<file path="config.mk">
export PLATFORM = ihp-sg13g2
export DESIGN_NAME = vma_seq
export DESIGN_NICKNAME = d
export VERILOG_FILES = /design/src/rtl/vma_seq.sv
export SDC_FILE = /design/constraint.sdc
export NUM_CORES = 1
export LEC_CHECK = 0
export ABC_AREA = 1
export ABC_CLOCK_PERIOD_IN_PS = 2800
export BUFFER_PORTS_ARGS = -buffer_cell sg13g2_buf_2
export CAP_MARGIN = 20
export CORE_MARGIN = 24
export CORE_UTILIZATION = 30
export CTS_BUF_LIST = sg13g2_buf_8
export DETAILED_ROUTE_END_ITERATION = 6
export GPL_TIMING_DRIVEN = 0
export RECOVER_POWER = 25
export SETUP_SLACK_MARGIN = 0.5
export SLEW_MARGIN = 25
export SYNTH_ARGS = -nofsm -noshare
export SYNTH_HDL_FRONTEND = slang
export SYNTH_SLANG_ARGS = --single-unit
</file>
<file path="constraint.sdc">
create_clock -name clk -period 2.8 [get_ports clk]
set_input_delay 0 -clock clk [delete_from_list [all_inputs] [get_ports clk]]
set_output_delay 0 -clock clk [all_outputs]
set_load 0.02 [all_outputs]
</file>
<file path="src/rtl/vma_seq.sv">
// ---------------------------------------------------------------------------
// vma_seq -- virtual memory address sequencer
//
// Arbitrates between the EBOX (single-word cycles) and the diagnostic port
// (bursts of 1..8 words). It owns the VMA register, starts memory cycles and
// waits for their completion. Page failures and address-break hits are
// trapped in a FAULT state until they are cleared.
//
// Ports
//   clk, rst_n            clock; synchronous active-low reset
//   ebox_req/addr         EBOX one-word request and address [13:35]
//   ebox_write/fetch      EBOX cycle type (both 0 = data read)
//   diag_req/addr         diagnostic burst request and start address
//   diag_write            diagnostic cycle is a write
//   diag_count            burst length minus one
//   mem_ack, page_fail    memory cycle complete / page failed
//   brk_addr              address-break compare value
//   brk_rd/wr/fetch       address-break enables per cycle type
//   fault_clr             leaves FAULT
//   vma, vma_held         current address / address captured at a fault
//   mem_start             one-cycle pulse starting a memory cycle at vma
//   mem_write, grant_diag type and owner of the active cycle (valid while busy)
//   ebox_done, diag_done  one-cycle completion pulses
//   fault, fault_cause    FAULT state and cause (01 page fail, 10 break)
//   busy                  sequencer is not idle
// ---------------------------------------------------------------------------
module vma_seq (
    input  logic        clk,
    input  logic        rst_n,
    input  logic        ebox_req,
    input  logic [22:0] ebox_addr,
    input  logic        ebox_write,
    input  logic        ebox_fetch,
    input  logic        diag_req,
    input  logic [22:0] diag_addr,
    input  logic        diag_write,
    input  logic [2:0]  diag_count,
    input  logic        mem_ack,
    input  logic        page_fail,
    input  logic [22:0] brk_addr,
    input  logic        brk_rd,
    input  logic        brk_wr,
    input  logic        brk_fetch,
    input  logic        fault_clr,
    output logic [22:0] vma,
    output logic [22:0] vma_held,
    output logic        mem_start,
    output logic        mem_write,
    output logic        grant_diag,
    output logic        ebox_done,
    output logic        diag_done,
    output logic        fault,
    output logic [1:0]  fault_cause,
    output logic        busy
);

    typedef enum logic [1:0] {
        S_IDLE,
        S_START,
        S_WAIT,
        S_FAULT
    } state_t;

    state_t      state;
    logic [2:0]  count;
    logic        cur_fetch;
    logic        prio_diag;

    logic        any_req;
    logic        grant_ok;
    logic        pick_diag;
    logic        contested;
    logic        brk_en;
    logic        brk_hit;
    logic [22:0] vma_next;

    // Arbitration: diag wins when alone or when it holds the priority bit.
    // Grants are held off during the cycle a done pulse is out, so the
    // finishing requester has a cycle to drop its request.
    assign any_req   = ebox_req | diag_req;
    assign contested = ebox_req & diag_req;
    assign pick_diag = diag_req & (~ebox_req | prio_diag);
    assign grant_ok  = any_req & ~ebox_done & ~diag_done;

    // The break enable follows the latched cycle type; a fetch takes
    // precedence over write, and anything else counts as a read.
    always_comb begin
        brk_en = brk_rd;
        if (cur_fetch) begin
            brk_en = brk_fetch;
        end else if (mem_write) begin
            brk_en = brk_wr;
        end
    end

    assign brk_hit = (vma == brk_addr) && brk_en;

    // Burst stepping only advances the in-section offset; the section
    // number in the top five bits stays put and the offset wraps.
    assign vma_next = {vma[22:18], vma[17:0] + 18'd1};

    assign busy  = (state != S_IDLE);
    assign fault = (state == S_FAULT);

    // Sequencer: grant in IDLE, start a word in START, wait for the memory
    // in WAIT, and park in FAULT until fault_clr. Pulse outputs default low
    // every cycle so each is high for exactly one cycle.
    always_ff @(posedge clk) begin
        if (!rst_n) begin
            state       <= S_IDLE;
            vma         <= '0;
            vma_held    <= '0;
            count       <= '0;
            cur_fetch   <= 1'b0;
            prio_diag   <= 1'b1;
            mem_start   <= 1'b0;
            mem_write   <= 1'b0;
            grant_diag  <= 1'b0;
            ebox_done   <= 1'b0;
            diag_done   <= 1'b0;
            fault_cause <= 2'b00;
        end else begin
            mem_start <= 1'b0;
            ebox_done <= 1'b0;
            diag_done <= 1'b0;

            case (state)
                S_IDLE: begin
                    if (grant_ok) begin
                        state      <= S_START;
                        grant_diag <= pick_diag;
                        if (pick_diag) begin
                            vma       <= diag_addr;
                            count     <= diag_count;
                            mem_write <= diag_write;
                            cur_fetch <= 1'b0;
                        end else begin
                            vma       <= ebox_addr;
                            count     <= 3'd0;
                            mem_write <= ebox_write;
                            cur_fetch <= ebox_fetch;
                        end
                        // Only a contested grant hands priority to the loser.
                        if (contested) begin
                            prio_diag <= ~pick_diag;
                        end
                    end
                end

                S_START: begin
                    if (brk_hit) begin
                        vma_held    <= vma;
                        fault_cause <= 2'b10;
                        state       <= S_FAULT;
                    end else begin
                        mem_start <= 1'b1;
                        state     <= S_WAIT;
                    end
                end

                S_WAIT: begin
                    // A page failure overrides an acknowledge in the same cycle.
                    if (page_fail) begin
                        vma_held    <= vma;
                        fault_cause <= 2'b01;
                        state       <= S_FAULT;
                    end else if (mem_ack) begin
                        if (count == 3'd0) begin
                            ebox_done <= ~grant_diag;
                            diag_done <= grant_diag;
                            state     <= S_IDLE;
                        end else begin
                            count <= count - 3'd1;
                            vma   <= vma_next;
                            state <= S_START;
                        end
                    end
                end

                S_FAULT: begin
                    if (fault_clr) begin
                        fault_cause <= 2'b00;
                        count       <= 3'd0;
                        state       <= S_IDLE;
                    end
                end

                default: begin
                    state <= S_IDLE;
                end
            endcase
        end
    end

endmodule

</file>
==> results of run 1 <==
stage by stage:
stage	power [uW]	util, %	setup WS (ns)
final	3040	42.2	0.696
after global routing	3200	42.2	0.508
after CTS	3060	42.3	0.587
after global placement	2310	38.7	0.772
after floorplan	1960	-	1.19
after detailed placement	2340	39.5	0.602
power by group through the flow:
| stage | Sequential (uW) | Combinational (uW) | Clock [uW] |
|---|---|---|---|
| after floorplan | 1540 | 425 | 0 |
| after global placement | 1490 | 819 | 0 |
| after detailed placement | 1500 | 848 | 0 |
| after CTS | 1490 | 860 | 714 |
| after global routing | 1500 | 946 | 753 |
| final | 1480 | 849 | 705 |
metal layers:
layer	GRT usage (%)	part of all wire, %
Metal5	0	0
Metal4	0	2.9
Metal3	12.6	47
Metal2	17.6	50
sequential cells by signal, summed over array words and instances (netlist names), 2 cells and up:
register,count
count,3
fault_cause,2
state,2
vma,23
vma_held,23
Yosys cell counts:
cell,count
sg13g2_and2_1,1
sg13g2_nand2_1,36
sg13g2_a221oi_1,13
sg13g2_nor2_1,36
sg13g2_inv_1,71
sg13g2_xnor2_1,3
sg13g2_dfrbpq_1,60
sg13g2_or2_1,1
sg13g2_a21oi_1,73
sg13g2_nor2b_1,11
sg13g2_a22oi_1,6
sg13g2_nand2b_1,9
sg13g2_nand3_1,22
sg13g2_nor3_1,11
sg13g2_a21o_1,1
sg13g2_o21ai_1,64
sg13g2_buf_4,1
sg13g2_mux2_1,1
sg13g2_nand3b_1,1
sg13g2_nand4_1,9
sg13g2_xor2_1,8
sg13g2_buf_1,27
sg13g2_buf_2,2
sg13g2_tiehi,1
sg13g2_a21oi_2,1
sg13g2_nor3_2,3
sg13g2_nor4_1,7
cell type report:
cell class	count	area, sq um
tie	60	435
timing repair buffer	173	1550
clock inverter	4	21.8
clock buffer	17	401
multi-input combinational	317	2970
sequential	60	2940
fill	1406	12200
inverter	71	386
buffer	30	229
worst register-to-register path: cells and delay by family, from the launching register on:
family                 cells  stage delay, ns
AOI/OAI and AO/OA          2            0.15
buffers and inverters      6            0.88
DFF                        1            0.20
and+or+nand+nor            7            0.75
cell families after synthesis:
family | Yosys count | synth area share, %
compound gates | 158 | 23.4
simple gates | 147 | 19.3
buf+inv | 101 | 9.43
flops | 60 | 45.1
xor+xnor | 11 | 2.45
mux | 1 | 0.278
other cells | 1 | 0.111
path summary, 6_finish.rpt:
path	startpoint	to	slack (ns)
max reg2reg	vma[12]$_SDFFE_PN0P_	vma_held[17]$_SDFFE_PN0P_	0.70
min	diag_count[0]	count[0]$_SDFFE_PN0P_	0.02
max	vma[12]$_SDFFE_PN0P_	vma_held[17]$_SDFFE_PN0P_	0.70
min reg2reg	count[2]$_SDFFE_PN0P_	count[2]$_SDFFE_PN0P_	0.29
what timing repair did:
| action | CTS | global route |
|---|---|---|
| setup buffers | 0 | 2 |
| endpoints found under the hold margin | 10 | 0 |
| setup endpoints to repair | 0 | 24 |
| resized for setup | 0 | 3 |
| hold buffers | 10 | 0 |
==> impl_summary.md, run 1 <==
STA
The slew of the pin with the lowest slew margin is 0.361 ns. Setup violations remaining at the end of the flow were counted as 0. The maximum clock skew at final layout is 0.00429 ns. The tightest hold path in the finished design has a slack of 0.0176 ns. The total negative setup slack is 0 ns. Headroom to the max-slew limit came out at 85.6%. In the finished design, the share of the clock period the worst path needs comes to 75.1%. Setup repair after global routing left no endpoint under its margin. The max-fanout violation count is 1. The top achievable clock speed is 475 MHz. The number of slew-limit violations in the final report is 0. The final hold violation count is 0. The final critical-path required period is 2.10 ns.

Hold path
The number of cells traversed by the worst hold path is 3. The path class of the tightest hold or removal check is primary input to flop.

Finish
In the final layout, the share of cells above drive strength 1 is 18.9%. The antenna diode count is 0. Leaving out fill and tap cells, the most frequent cell in the layout is sg13g2_buf_2.

The number of nets in the final layout is 815. With fillers left out, the area of the finished cells amounts to 0.00893 sq mm. The top cell types in the final layout, fill and taps aside, are 115 x sg13g2_buf_2, 77 x sg13g2_buf_1, 75 x sg13g2_inv_1, 73 x sg13g2_a21oi_1, 64 x sg13g2_o21ai_1. The area growth from synthesis to final layout is 37.0%.

The finished layout holds 732 standard cells, fillers aside.

Global route
The via count of the first global-routing pass was 4096. Across every metal layer, demand over resource in global routing totals 7.42%. The total grt overflow is 0. The pin count of the biggest net entering global routing is 17. The number of antenna violations at the first check in global routing is 0. The global-route wire length before repair is 30.7 mm.

Synthesis
The number of warnings issued by yosys is 1. Of all cell types, the one taking the most synthesized area is sg13g2_dfrbpq_1. The fraction of the yosys area taken by sequential cells is 45.1%. By area the synthesized netlist is led by sg13g2_dfrbpq_1 45%, sg13g2_a21oi_1 10%, sg13g2_o21ai_1 8.9%, sg13g2_inv_1 5.9%, sg13g2_nand2_1 4.0%. The synthesized cell area is 0.00652 sq mm.

The cell count after synthesis is 479. The post-synthesis cell type count is 27. The fraction of synthesized cell area taken by the top area cell type is 45.1%.

The synthesized design contains 60 register bits. The synthesized area divided by synthesized cell count is 13.6 sq um.

Clock tree
The H-tree was split into 4 levels. Counting along the longest clock path gives a buffer depth of 2. The post-CTS clock slew at the launch and capture registers of the worst setup and hold paths is 0.03 ns.

The number of buffers created by CTS is 17. For the worst-skew pair, the clock arrives at the later sink with an insertion delay of 0.22 ns. The tree is rooted in a sg13g2_buf_8.

The TritonCTS clock tree is built. CTS saw 60 sinks.

Routing
Detailed routing placed a total of 9.89 mm of wire on Metal3. The first routing iteration left 186 violations. In the detailed route, the total length drawn on Metal4 is 607 um. For this block, wires on Metal2 add up to 10.7 mm. The number of DRC violations after detailed routing is 0. The detail route stage leaves a number of antenna-violating nets equal to 0. Dividing the detail-routed via count by the number of cells gives 5.42.

The iteration count of the initial detailed-routing pass is 4. The routed wire length is 21.2 mm. After detailed routing, the average wire length per cell comes to 28.9 um. The total number of vias is 3965.

Outcome
The run finished, with violations left. The checks that failed: max-fanout violations.

Die
For this floorplan the total number of well-tap instances is 0. The vertical die dimension is 195 um. The area of the die is 0.0382 sq mm. The floorplan has 38 rows. The initial standard-cell utilization of the core is 30.8%. Measured along the x axis, the die boundary spans 195 um. The floorplan core area is 0.0212 sq mm. Pin placement for this block handled 140 I/O pins.

Worst setup path
The cell with the biggest individual delay on the critical path is sg13g2_dfrbpq_1. The setup path with the least slack is of type flop to flop. The largest fanout on the critical path is 8. The critical path contains buffers and inverters numbering 6 combined.

The element type at the critical path end is a flop. The depth of the worst register-to-register path is 15. The signal on the critical path passes through inv_1, nand2_1, nand4_1, nor4_1, nand4_1, nor3_1, nand4_1, buf_2, nand2_1, buf_1, buf_1, buf_1, buf_2, o21ai_1, a21oi_1. The cell family contributing the most delay on the critical path is buffers and inverters. STA puts the critical path data required time at 2.89 ns.

Data arrives at the worst endpoint at 2.20 ns. The total number of cells along the worst setup path is 15. On the worst path, the slowest cell contributes a delay of 0.20 ns.

The kind of start point of the critical path is a flop.

Power and ir drop
Summed over all cells, the static leakage comes to 0.792 uW. The combinational fraction of design power is 28.0%. The net switching share of the total power is 30.0%. Across the VDD grid, the largest voltage drop is 0.00487 V. Cell internal power was estimated by the tool at 2130 uW.

The share of total power dissipated in the clock network is 23.2%. The sequential group share of total power is 48.8%. The total power per unit cell area is 340 mW/mm^2.

Summed over all nets, the switching power comes to 911 uW.

Job
The total of max-cap violations is 0.

Placement
The number of buffers inserted by port buffering is 138. After detailed placement, the total cell area comes to 0.00837 sq mm. The number of placed instances, taps included is 699. Detailed placement ended at an HPWL of 18.2 mm. The placer congestion estimate is 0.544.
Note: power is estimated with default switching activity, not from simulation.
==> run 2, diff against run 1 <==
- ABC_AREA: 1 -> 0
- ABC_CLOCK_PERIOD_IN_PS: 2800 -> 2100
- clock period: 2.8 -> 2.1 ns (I/O delays scaled with it)
==> run 2 against run 1 <==
The flow still finishes with violations (max-fanout violations). Global-route usage is 0.063 points lower. Routed wire length grew 3.7%. First-iteration DRC count increased by 38%. Synthesized cell count shrank 2.9%. Via count rose by 1.5%. Utilization grew 0.12 points. Combinational power fell by 11%. Non-clock buffer count increased by 11. Fmax grew 32%. Sequential share of layout area fell by 1.6 points. Flip-flop and latch count stayed put. Critical endpoint is now vma_held[19]$_SDFFE_PN0P_. Largest power group unchanged. Highest routed layer is now Metal5.
==> impl_summary.md, run 2 <==
Global route
The overall fraction of global-route tracks in use was 7.35% (was 7.42%). The pin count of the biggest net entering global routing came to 17 (unchanged). The total grt overflow was 0 (unchanged).

The via count of the first global-routing pass is 4193 (was 4096). The global-route wire length before repair was 31.2 mm (was 30.7 mm). The number of antenna violations at the first check in global routing is 0 (unchanged).

Clock tree
The cell at the root of the clock tree is sg13g2_buf_8 (unchanged). The TritonCTS clock tree is built (unchanged). The maximum level of the CTS H-tree is 4 (unchanged). The latest clock arrival within the worst-skew pair is 0.22 ns (about the same). The count of clock tree sinks was 60 (unchanged). The buffer levels on the longest clock path is 2 (unchanged). The post-CTS clock slew at the launch and capture registers of the worst setup and hold paths is 0.03 ns (about the same). The number of buffers created by CTS is 17 (unchanged).

STA
The final critical-path required period was 1.60 ns (was 2.10 ns). The smallest setup slack after layout was 0.503 ns (was 0.696 ns). The slew of the pin with the lowest slew margin is 0.341 ns (was 0.361 ns). The final hold violation count is 0 (unchanged). The final setup violation count was 0 (unchanged). The total negative setup slack is 0 ns (unchanged). The maximum clock skew at final layout is 0.00733 ns (was 0.00429 ns). RSZ-0062 raised after global routing: true (was false). The number of slew-limit violations in the final report is 0 (unchanged).

The max-fanout violation count is 1 (unchanged). The worst slew margin relative to its limit was 86.4% (was 85.6%). The top achievable clock speed is 626 MHz (was 475 MHz). The share of the cycle needed by the critical path after routing is 76.1% (was 75.1%).

Die
The initial standard-cell utilization of the core was 30.8% (about the same). The area of the die is 0.0397 sq mm (was 0.0382 sq mm). The vertical die dimension is 199 um (was 195 um). The number of well-tap cells placed is 0 (unchanged). The number of ports placed on the die boundary is 140 (unchanged). The die boundary width is 199 um (was 195 um). The number of standard-cell rows in the floorplan was 39 (was 38).

The floorplan core area is 0.0223 sq mm (was 0.0212 sq mm).

Routing
The post-route Metal2 wirelength was 10.6 mm (was 10.7 mm). The total number of vias is 4026 (was 3965). The antenna violation net count after detailed routing is 0 (unchanged).

The detail-routed net length per standard cell came to 30.6 um (was 28.9 um). The sum of Metal3 wire segment lengths after detailed routing is 9.72 mm (was 9.89 mm). The vias per cell was 5.61 (was 5.42). The number of DRC violations after detailed routing is 0 (unchanged). The Metal4 routed wirelength is 1.58 mm (was 607 um). The starting DRC count in detailed routing came to 256 (was 186). The routed wire length is 21.9 mm (was 21.2 mm). The iteration count of the initial detailed-routing pass is 4 (unchanged).

Synthesis
The fraction of synthesized cell area taken by the top area cell type is 42.8% (was 45.1%). The post-synthesis cell type count was 32 (was 27). The post-synthesis cell type with the largest combined area is sg13g2_dfrbpq_1 (unchanged). The synthesized area divided by synthesized cell count came to 14.8 sq um (was 13.6 sq um). The fraction of the yosys area taken by sequential cells was 42.8% (was 45.1%). The most frequent cell after synthesis is sg13g2_nand2_1 (was sg13g2_a21oi_1). The post-synthesis register bit count came to 60 (unchanged). Commonest cells in the synthesized netlist: 78 x sg13g2_nand2_1, 67 x sg13g2_a21oi_1, 60 x sg13g2_dfrbpq_1 (was 73 x sg13g2_a21oi_1, 71 x sg13g2_inv_1, 64 x sg13g2_o21ai_1).

The synthesized cell area is 0.00687 sq mm (was 0.00652 sq mm). The prevailing post-synth register cell is sg13g2_dfrbpq_1 (unchanged). The number of warnings issued by yosys is 1 (unchanged). Synth area leaders: sg13g2_dfrbpq_1 43%, sg13g2_a21oi_1 8.8%, sg13g2_nand2_1 8.2%, sg13g2_xnor2_1 4.9%, sg13g2_nand2b_1 4.2% (was sg13g2_dfrbpq_1 45%, sg13g2_a21oi_1 10%, sg13g2_o21ai_1 8.9%, sg13g2_inv_1 5.9%, sg13g2_nand2_1 4.0%). The cell count after synthesis is 465 (was 479).

Placement
The number of placed instances, taps included was 690 (was 699). The minimum setup slack after placement came to 0.174 ns (was 0.602 ns). The number of buffers inserted by port buffering is 139 (was 138). The placer congestion estimate came to 0.575 (was 0.544).

The final HPWL from detailed placement was 18.5 mm (was 18.2 mm).

Power and ir drop
The net switching share of the total power is 24.1% (was 30.0%). The combinational fraction of design power is 22.0% (was 28.0%). The overall power consumption is 3440 uW (was 3040 uW). The total power per unit cell area is 364 mW/mm^2 (was 340 mW/mm^2). The net load switching power came to 829 uW (was 911 uW). The cell internal power dissipation came to 2610 uW (was 2130 uW). The leakage component of the power is 0.847 uW (was 0.792 uW). The sequential group share of total power came to 50.7% (was 48.8%). The clock network fraction of total power is 27.2% (was 23.2%). The peak ir drop on the vdd network was 0.00387 V (was 0.00487 V).

Hold path
The worst hold path startpoint was rst_n (was diag_count[0]). The path category of the worst min-delay check is primary input to flop (unchanged).

Outcome
Run status: complete, but fails checks (unchanged). Violations in the final reports: max-fanout violations (unchanged).

Worst setup path
The worst endpoint required time is 2.19 ns (was 2.89 ns). The largest fanout on the critical path is 8 (unchanged). The kind of start point of the critical path is a flop (unchanged). The arrival time reported for the critical path endpoint is 1.69 ns (was 2.20 ns). The reg-to-reg critical path startpoint is vma[18]$_SDFFE_PN0P_ (was vma[12]$_SDFFE_PN0P_). The path type of the worst setup path is flop to flop (unchanged). The element type at the critical path end is a flop (unchanged). The timing startpoint of the critical path is vma[18]$_SDFFE_PN0P_ (was vma[12]$_SDFFE_PN0P_).

Finish
The share of layout cells above drive strength 1 is 26.3% (was 18.9%). The most common cell after layout, fill and taps aside is sg13g2_buf_2 (unchanged). Largest registers ranked by flip-flop count: vma: 23 flops, vma_held: 23 flops, count: 3 flops (unchanged). Commonest non-fill, non-tap cells in the layout: 129 x sg13g2_buf_2, 78 x sg13g2_nand2_1, 64 x sg13g2_a21oi_1, 60 x sg13g2_tiehi, 59 x sg13g2_buf_1 (was 115 x sg13g2_buf_2, 77 x sg13g2_buf_1, 75 x sg13g2_inv_1, 73 x sg13g2_a21oi_1, 64 x sg13g2_o21ai_1). The number of standard cells in the layout, taps in and fillers out is 718 (was 732).

The area growth from synthesis to final layout is 37.3% (was 37.0%). The antenna diode count was 0 (unchanged). The number of nets in the final layout is 801 (was 815).

Job
The total of max-cap violations is 0 (unchanged).
-- run 2: metrics by stage --
| step | hold WS (ns) | area, sq um | utilization (%) |
|---|---|---|---|
| 3_5_place_dp | 0.189 | 8750 | 39.3 |
| 4_1_cts | 0.0175 | 9340 | 41.9 |
| 3_3_place_gp | 0.189 | 8560 | 38.4 |
| 2_1_floorplan | 0.114 | 7300 | - |
| 5_1_grt | 0.0217 | 9430 | 42.3 |
| 6_report | 0.0317 | 9430 | 42.3 |
-- run 2: final timing paths --
check / depth (start not counted) / slack [ns] / to
hold / removal: 4 / 0.03 / vma[14]$_SDFFE_PN0P_
setup reg to reg: 10 / 0.50 / vma_held[19]$_SDFFE_PN0P_
setup / recovery: 10 / 0.50 / vma_held[19]$_SDFFE_PN0P_
hold reg to reg: 1 / 0.29 / ebox_done$_SDFF_PP0_
-- run 2: power by group through the flow --
| stage | combinational, uW | sequential (uW) | clock, uW |
|---|---|---|---|
| after floorplan | 390 | 1770 | 0 |
| after global placement | 670 | 1750 | 0 |
| after detailed placement | 715 | 1750 | 0 |
| after CTS | 740 | 1740 | 954 |
| after global routing | 828 | 1750 | 1000 |
| final | 757 | 1740 | 936 |
-- run 2: per-layer routing --
metal / GRT usage, % / vias up / part of all wire (%)
Metal1: - / 2075 / -
Metal2: 17.5 / 1808 / 48
Metal3: 11.9 / 138 / 44
Metal4: 0.685 / 5 / 7.2
Metal5: 0 / - / 0.19
-- run 2: cell type report --
class,instances,area (sq um)
clock buffers,17,401
multi-input cells,354,3430
repair buffers,173,1630
inverters,9,52.6
tie cells,60,435
clock inverters,4,21.8
flip-flops and latches,60,2960
plain buffers,41,501
fillers,1442,12900
-- run 2: worst max-delay path, stage by stage, from the launching register on --
cell and delay, ns:
sg13g2_dfrbpq_2 0.19, sg13g2_xnor2_1 0.17, sg13g2_nand4_1 0.23, sg13g2_nor4_2 0.23
sg13g2_a22oi_1 0.12, sg13g2_buf_4 0.12, sg13g2_buf_16 0.08, sg13g2_buf_8 0.08
sg13g2_buf_16 0.07, sg13g2_nand2b_1 0.10, sg13g2_a21oi_2 0.07
-- run 2: kinds of logic (layout without fill, tap and decap cells) --
family,Yosys count,in the layout,share of synthesized area (%)
compound gates,117,117,16.6
buf+inv,50,244,7.42
flops,60,60,42.8
simple gates,201,201,24.9
other cells,1,60,0.106
xor+xnor,24,24,5.07
mux,12,12,3.20
-- run 2: timing repair --
action | 4_1_cts | 5_1_grt
hold buffers | 2 | 0
setup buffers | 3 | 2
resized for setup | 31 | 21
endpoints found under the hold margin | 2 | 0
pin swaps | 9 | 15
setup endpoints to repair | 41 | 36
==> run 3, diff against run 2 <==
- ABC_AREA: 0 -> 1
- ABC_CLOCK_PERIOD_IN_PS: 2100 -> 1300
- clock period: 2.1 -> 1.3 ns (I/O delays scaled with it)
==> run 3 against run 2 <==
The run ends with max-fanout violations, negative setup slack unresolved. Clock-buffer cell count unchanged. Power increased by 130%. Critical path type unchanged. Fmax fell by 15%. Flip-flop and latch count stayed put. Via count up 13%. Worst hold slack got worse by 0.0067 ns. Clock power increased by 71%.
==> impl_summary.md, run 3 (synthesized netlist as in run 1, its figures left out) <==
Finish
The area of all placed cells without fillers is 0.0110 sq mm (was 0.00943 sq mm). The number of fill cells in the layout is 1225 (was 1442). The most common cell after layout, fill and taps aside is sg13g2_buf_2 (unchanged). The utilization of the core after routing is 51.8% (was 42.3%). The area growth from synthesis to final layout came to 68.1% (was 37.3%). The combined flip-flop and latch cell area was 0.00298 sq mm (was 0.00296 sq mm). The share of layout cells above drive strength 1 was 34.8% (was 26.3%). The multi-input gate area in the final layout is 0.00323 sq mm (was 0.00343 sq mm). The antenna diode count was 0 (unchanged). The number of nets in the final layout is 890 (was 801). Largest registers ranked by flip-flop count: vma: 23 flops, vma_held: 23 flops, count: 3 flops (unchanged).

Commonest non-fill, non-tap cells in the layout: 136 x sg13g2_buf_2, 90 x sg13g2_buf_1, 68 x sg13g2_inv_1, 64 x sg13g2_o21ai_1, 61 x sg13g2_a21oi_1 (was 129 x sg13g2_buf_2, 78 x sg13g2_nand2_1, 64 x sg13g2_a21oi_1, 60 x sg13g2_tiehi, 59 x sg13g2_buf_1).

Job
The total of max-cap violations is 0 (unchanged).

Power and ir drop
The leakage component of the power is 0.728 uW (was 0.847 uW). The total power per unit cell area was 707 mW/mm^2 (was 364 mW/mm^2). The overall power consumption came to 7750 uW (was 3440 uW).

The peak ir drop on the vdd network was 0.0143 V (was 0.00387 V).

Routing
The sum of Metal3 wire segment lengths after detailed routing is 10.4 mm (was 9.72 mm). The antenna violation net count after detailed routing is 0 (unchanged). The iteration count of the initial detailed-routing pass is 5 (was 4).

The post-route Metal2 wirelength was 12.2 mm (was 10.6 mm). The total number of vias is 4539 (was 4026). The highest metal layer with signal wires is Metal4 (was Metal5). The routed wire length is 23.9 mm (was 21.9 mm). The starting DRC count in detailed routing is 350 (was 256). The Metal4 routed wirelength was 1.36 mm (was 1.58 mm).

The detail-routed net length per standard cell is 29.3 um (was 30.6 um). The vias per cell is 5.55 (was 5.61). The number of DRC violations after detailed routing is 0 (unchanged).

STA
The number of slew-limit violations in the final report is 0 (unchanged). The maximum clock skew at final layout was 0.0117 ns (was 0.00733 ns). The top achievable clock speed came to 533 MHz (was 626 MHz). The share of the cycle needed by the critical path after routing came to 144% (was 76.1%).

RSZ-0062 raised after global routing: true (unchanged). The final hold violation count is 0 (unchanged). The smallest setup slack after layout is -0.576 ns (was 0.503 ns). The total negative setup slack is -12.05 ns (was 0 ns). The final setup violation count is 36 (was 0).

The worst hold slack across all endpoints is 0.0251 ns (was 0.0317 ns). The final critical-path required period is 1.88 ns (was 1.60 ns). The slew of the pin with the lowest slew margin came to 0.299 ns (was 0.341 ns). The worst slew margin relative to its limit is 88.1% (was 86.4%).

The max-fanout violation count came to 1 (unchanged).

Worst setup path
The worst endpoint required time came to 1.40 ns (was 2.19 ns). The register-to-register setup slack is -0.58 ns (was 0.50 ns). The total number of cells along the worst setup path is 15 (was 10). The reg-to-reg critical path startpoint is vma[18]$_SDFFE_PN0P_ (unchanged).

The library cell appearing most often on the critical path was sg13g2_buf_1 (was sg13g2_buf_16). The end of the worst register-to-register path is state[0]$_SDFFE_PN0P_ (was vma_held[19]$_SDFFE_PN0P_). The largest fanout on the critical path is 4 (was 8). The depth of the worst register-to-register path is 15 (was 10). The cell with the biggest individual delay on the critical path is sg13g2_dfrbpq_1 (was sg13g2_nand4_1). Critical Path, Cell by Cell: xor2_1, nor4_2, nand4_1, nor3_2, nand4_1, buf_1, buf_1, buf_1, buf_1, buf_1, buf_1, buf_1, buf_2, a21o_1, a21oi_2 (was xnor2_1, nand4_1, nor4_2, a22oi_1, buf_4, buf_16, buf_8, buf_16, nand2b_1, a21oi_2). The kind of cell adding the most delay to the critical path is simple AND/OR/NAND/NOR gates (unchanged). The kind of start point of the critical path is a flop (unchanged). The path type of the worst setup path is flop to flop (unchanged). The arrival time reported for the critical path endpoint is 1.97 ns (was 1.69 ns). The element type at the critical path end is a flop (unchanged). The maximum cell stage delay along the critical path is 0.24 ns (was 0.23 ns).

The count of buffer and inverter cells on the critical path is 8 (was 4).

Placement
The placer congestion estimate is 0.564 (was 0.575). The number of buffers inserted by port buffering came to 138 (was 139). The final HPWL from detailed placement is 18.9 mm (was 18.5 mm). The standard cell area after detailed placement is 0.00879 sq mm (was 0.00875 sq mm).

Global route
The total grt overflow is 0 (unchanged). The global-route wire length before repair is 34.2 mm (was 31.2 mm). The via count of the first global-routing pass is 4472 (was 4193). The pin count of the biggest net entering global routing is 17 (unchanged). The overall fraction of global-route tracks in use came to 8.26% (was 7.35%). The number of antenna violations at the first check in global routing is 0 (unchanged).

Die
The initial standard-cell utilization of the core is 30.8% (about the same). The number of ports placed on the die boundary is 140 (unchanged). The floorplan core area came to 0.0212 sq mm (was 0.0223 sq mm).

The number of well-tap cells placed was 0 (unchanged). The area of the die is 0.0382 sq mm (was 0.0397 sq mm). The die boundary width is 195 um (was 199 um). The number of standard-cell rows in the floorplan is 38 (was 39). The vertical die dimension is 195 um (was 199 um).

Clock tree
The maximum level of the CTS H-tree is 4 (unchanged). The cell at the root of the clock tree is sg13g2_buf_8 (unchanged). The number of buffers created by CTS is 17 (unchanged). The post-CTS clock slew at the launch and capture registers of the worst setup and hold paths is 0.03 ns (about the same).

The TritonCTS clock tree is built (unchanged). The latest clock arrival within the worst-skew pair is 0.23 ns (was 0.22 ns). The buffer levels on the longest clock path is 2 (unchanged). The count of clock tree sinks is 60 (unchanged).

Hold path
The worst hold endpoint is vma[20]$_SDFFE_PN0P_ (was vma[14]$_SDFFE_PN0P_). The worst hold path startpoint is ebox_addr[20] (was rst_n). The number of cells traversed by the worst hold path is 4 (unchanged). The path category of the worst min-delay check is primary input to flop (unchanged).

Outcome
Run status: complete, but fails checks (unchanged). Violations in the final reports: max-fanout violations, negative setup slack (was max-fanout violations).
## run 3: routing by layer
layer	vias up	track usage [%]
Metal1	2286	-
Metal2	2051	20.5
Metal3	202	13.0
Metal4	0	0.322
Metal5	-	0
## run 3: worst register-to-register path, stage by stage, from the launching register on
cell and delay [ns]:
sg13g2_dfrbpq_1 0.24, sg13g2_xor2_1 0.13, sg13g2_nor4_2 0.16, sg13g2_nand4_1 0.17, sg13g2_nor3_2 0.10, sg13g2_nand4_1 0.18, sg13g2_buf_1 0.11, sg13g2_buf_1 0.07
sg13g2_buf_1 0.07, sg13g2_buf_1 0.07, sg13g2_buf_1 0.06, sg13g2_buf_1 0.06, sg13g2_buf_1 0.07, sg13g2_buf_2 0.08, sg13g2_a21o_1 0.12, sg13g2_a21oi_2 0.06
## run 3: area by class of cell
class	instances	area share (%)
plain buffers	30	5.49
clock buffers	17	3.66
clock inverters	15	0.745
inverters	71	4.02
multi-input cells	317	29.5
flip-flops and latches	60	27.1
tie cells	60	3.97
repair buffers	248	25.5
## run 3: worst max-delay path by stage
stage	startpoint	to	slack [ns]
finish	vma[18]$_SDFFE_PN0P_	state[0]$_SDFFE_PN0P_	-0.58
global route	vma[21]$_SDFFE_PN0P_	state[0]$_SDFFE_PN0P_	-0.72
CTS	vma[21]$_SDFFE_PN0P_	state[0]$_SDFFE_PN0P_	-0.53
detailed placement	vma[1]$_SDFFE_PN0P_	vma_held[16]$_SDFFE_PN0P_	-0.87
global placement	vma[0]$_SDFFE_PN0P_	vma[17]$_SDFFE_PN0P_	-0.57
floorplan	vma[0]$_SDFFE_PN0P_	vma[17]$_SDFFE_PN0P_	-0.30
## run 3: timing repair
item / in CTS / in global routing
gates resized for setup: 97 / 34
pin swaps: 24 / 24
hold buffers: 8 / 3
setup buffers: 52 / 24
hold endpoints to repair: 7 / 3
endpoints found under the setup margin: 60 / 60
## run 3: power breakdown
group	internal [uW]	switching, uW
clock network	984	616
registers	3010	232
logic	1440	1470
## run 3: through the flow
| stage | instances | setup slack [ns] |
|---|---|---|
| after detailed placement | 699 | -0.873 |
| after floorplan | 538 | -0.298 |
| after global placement | 676 | -0.575 |
| after global routing | 818 | -0.720 |
| final | 818 | -0.576 |
| after CTS | 791 | -0.529 |
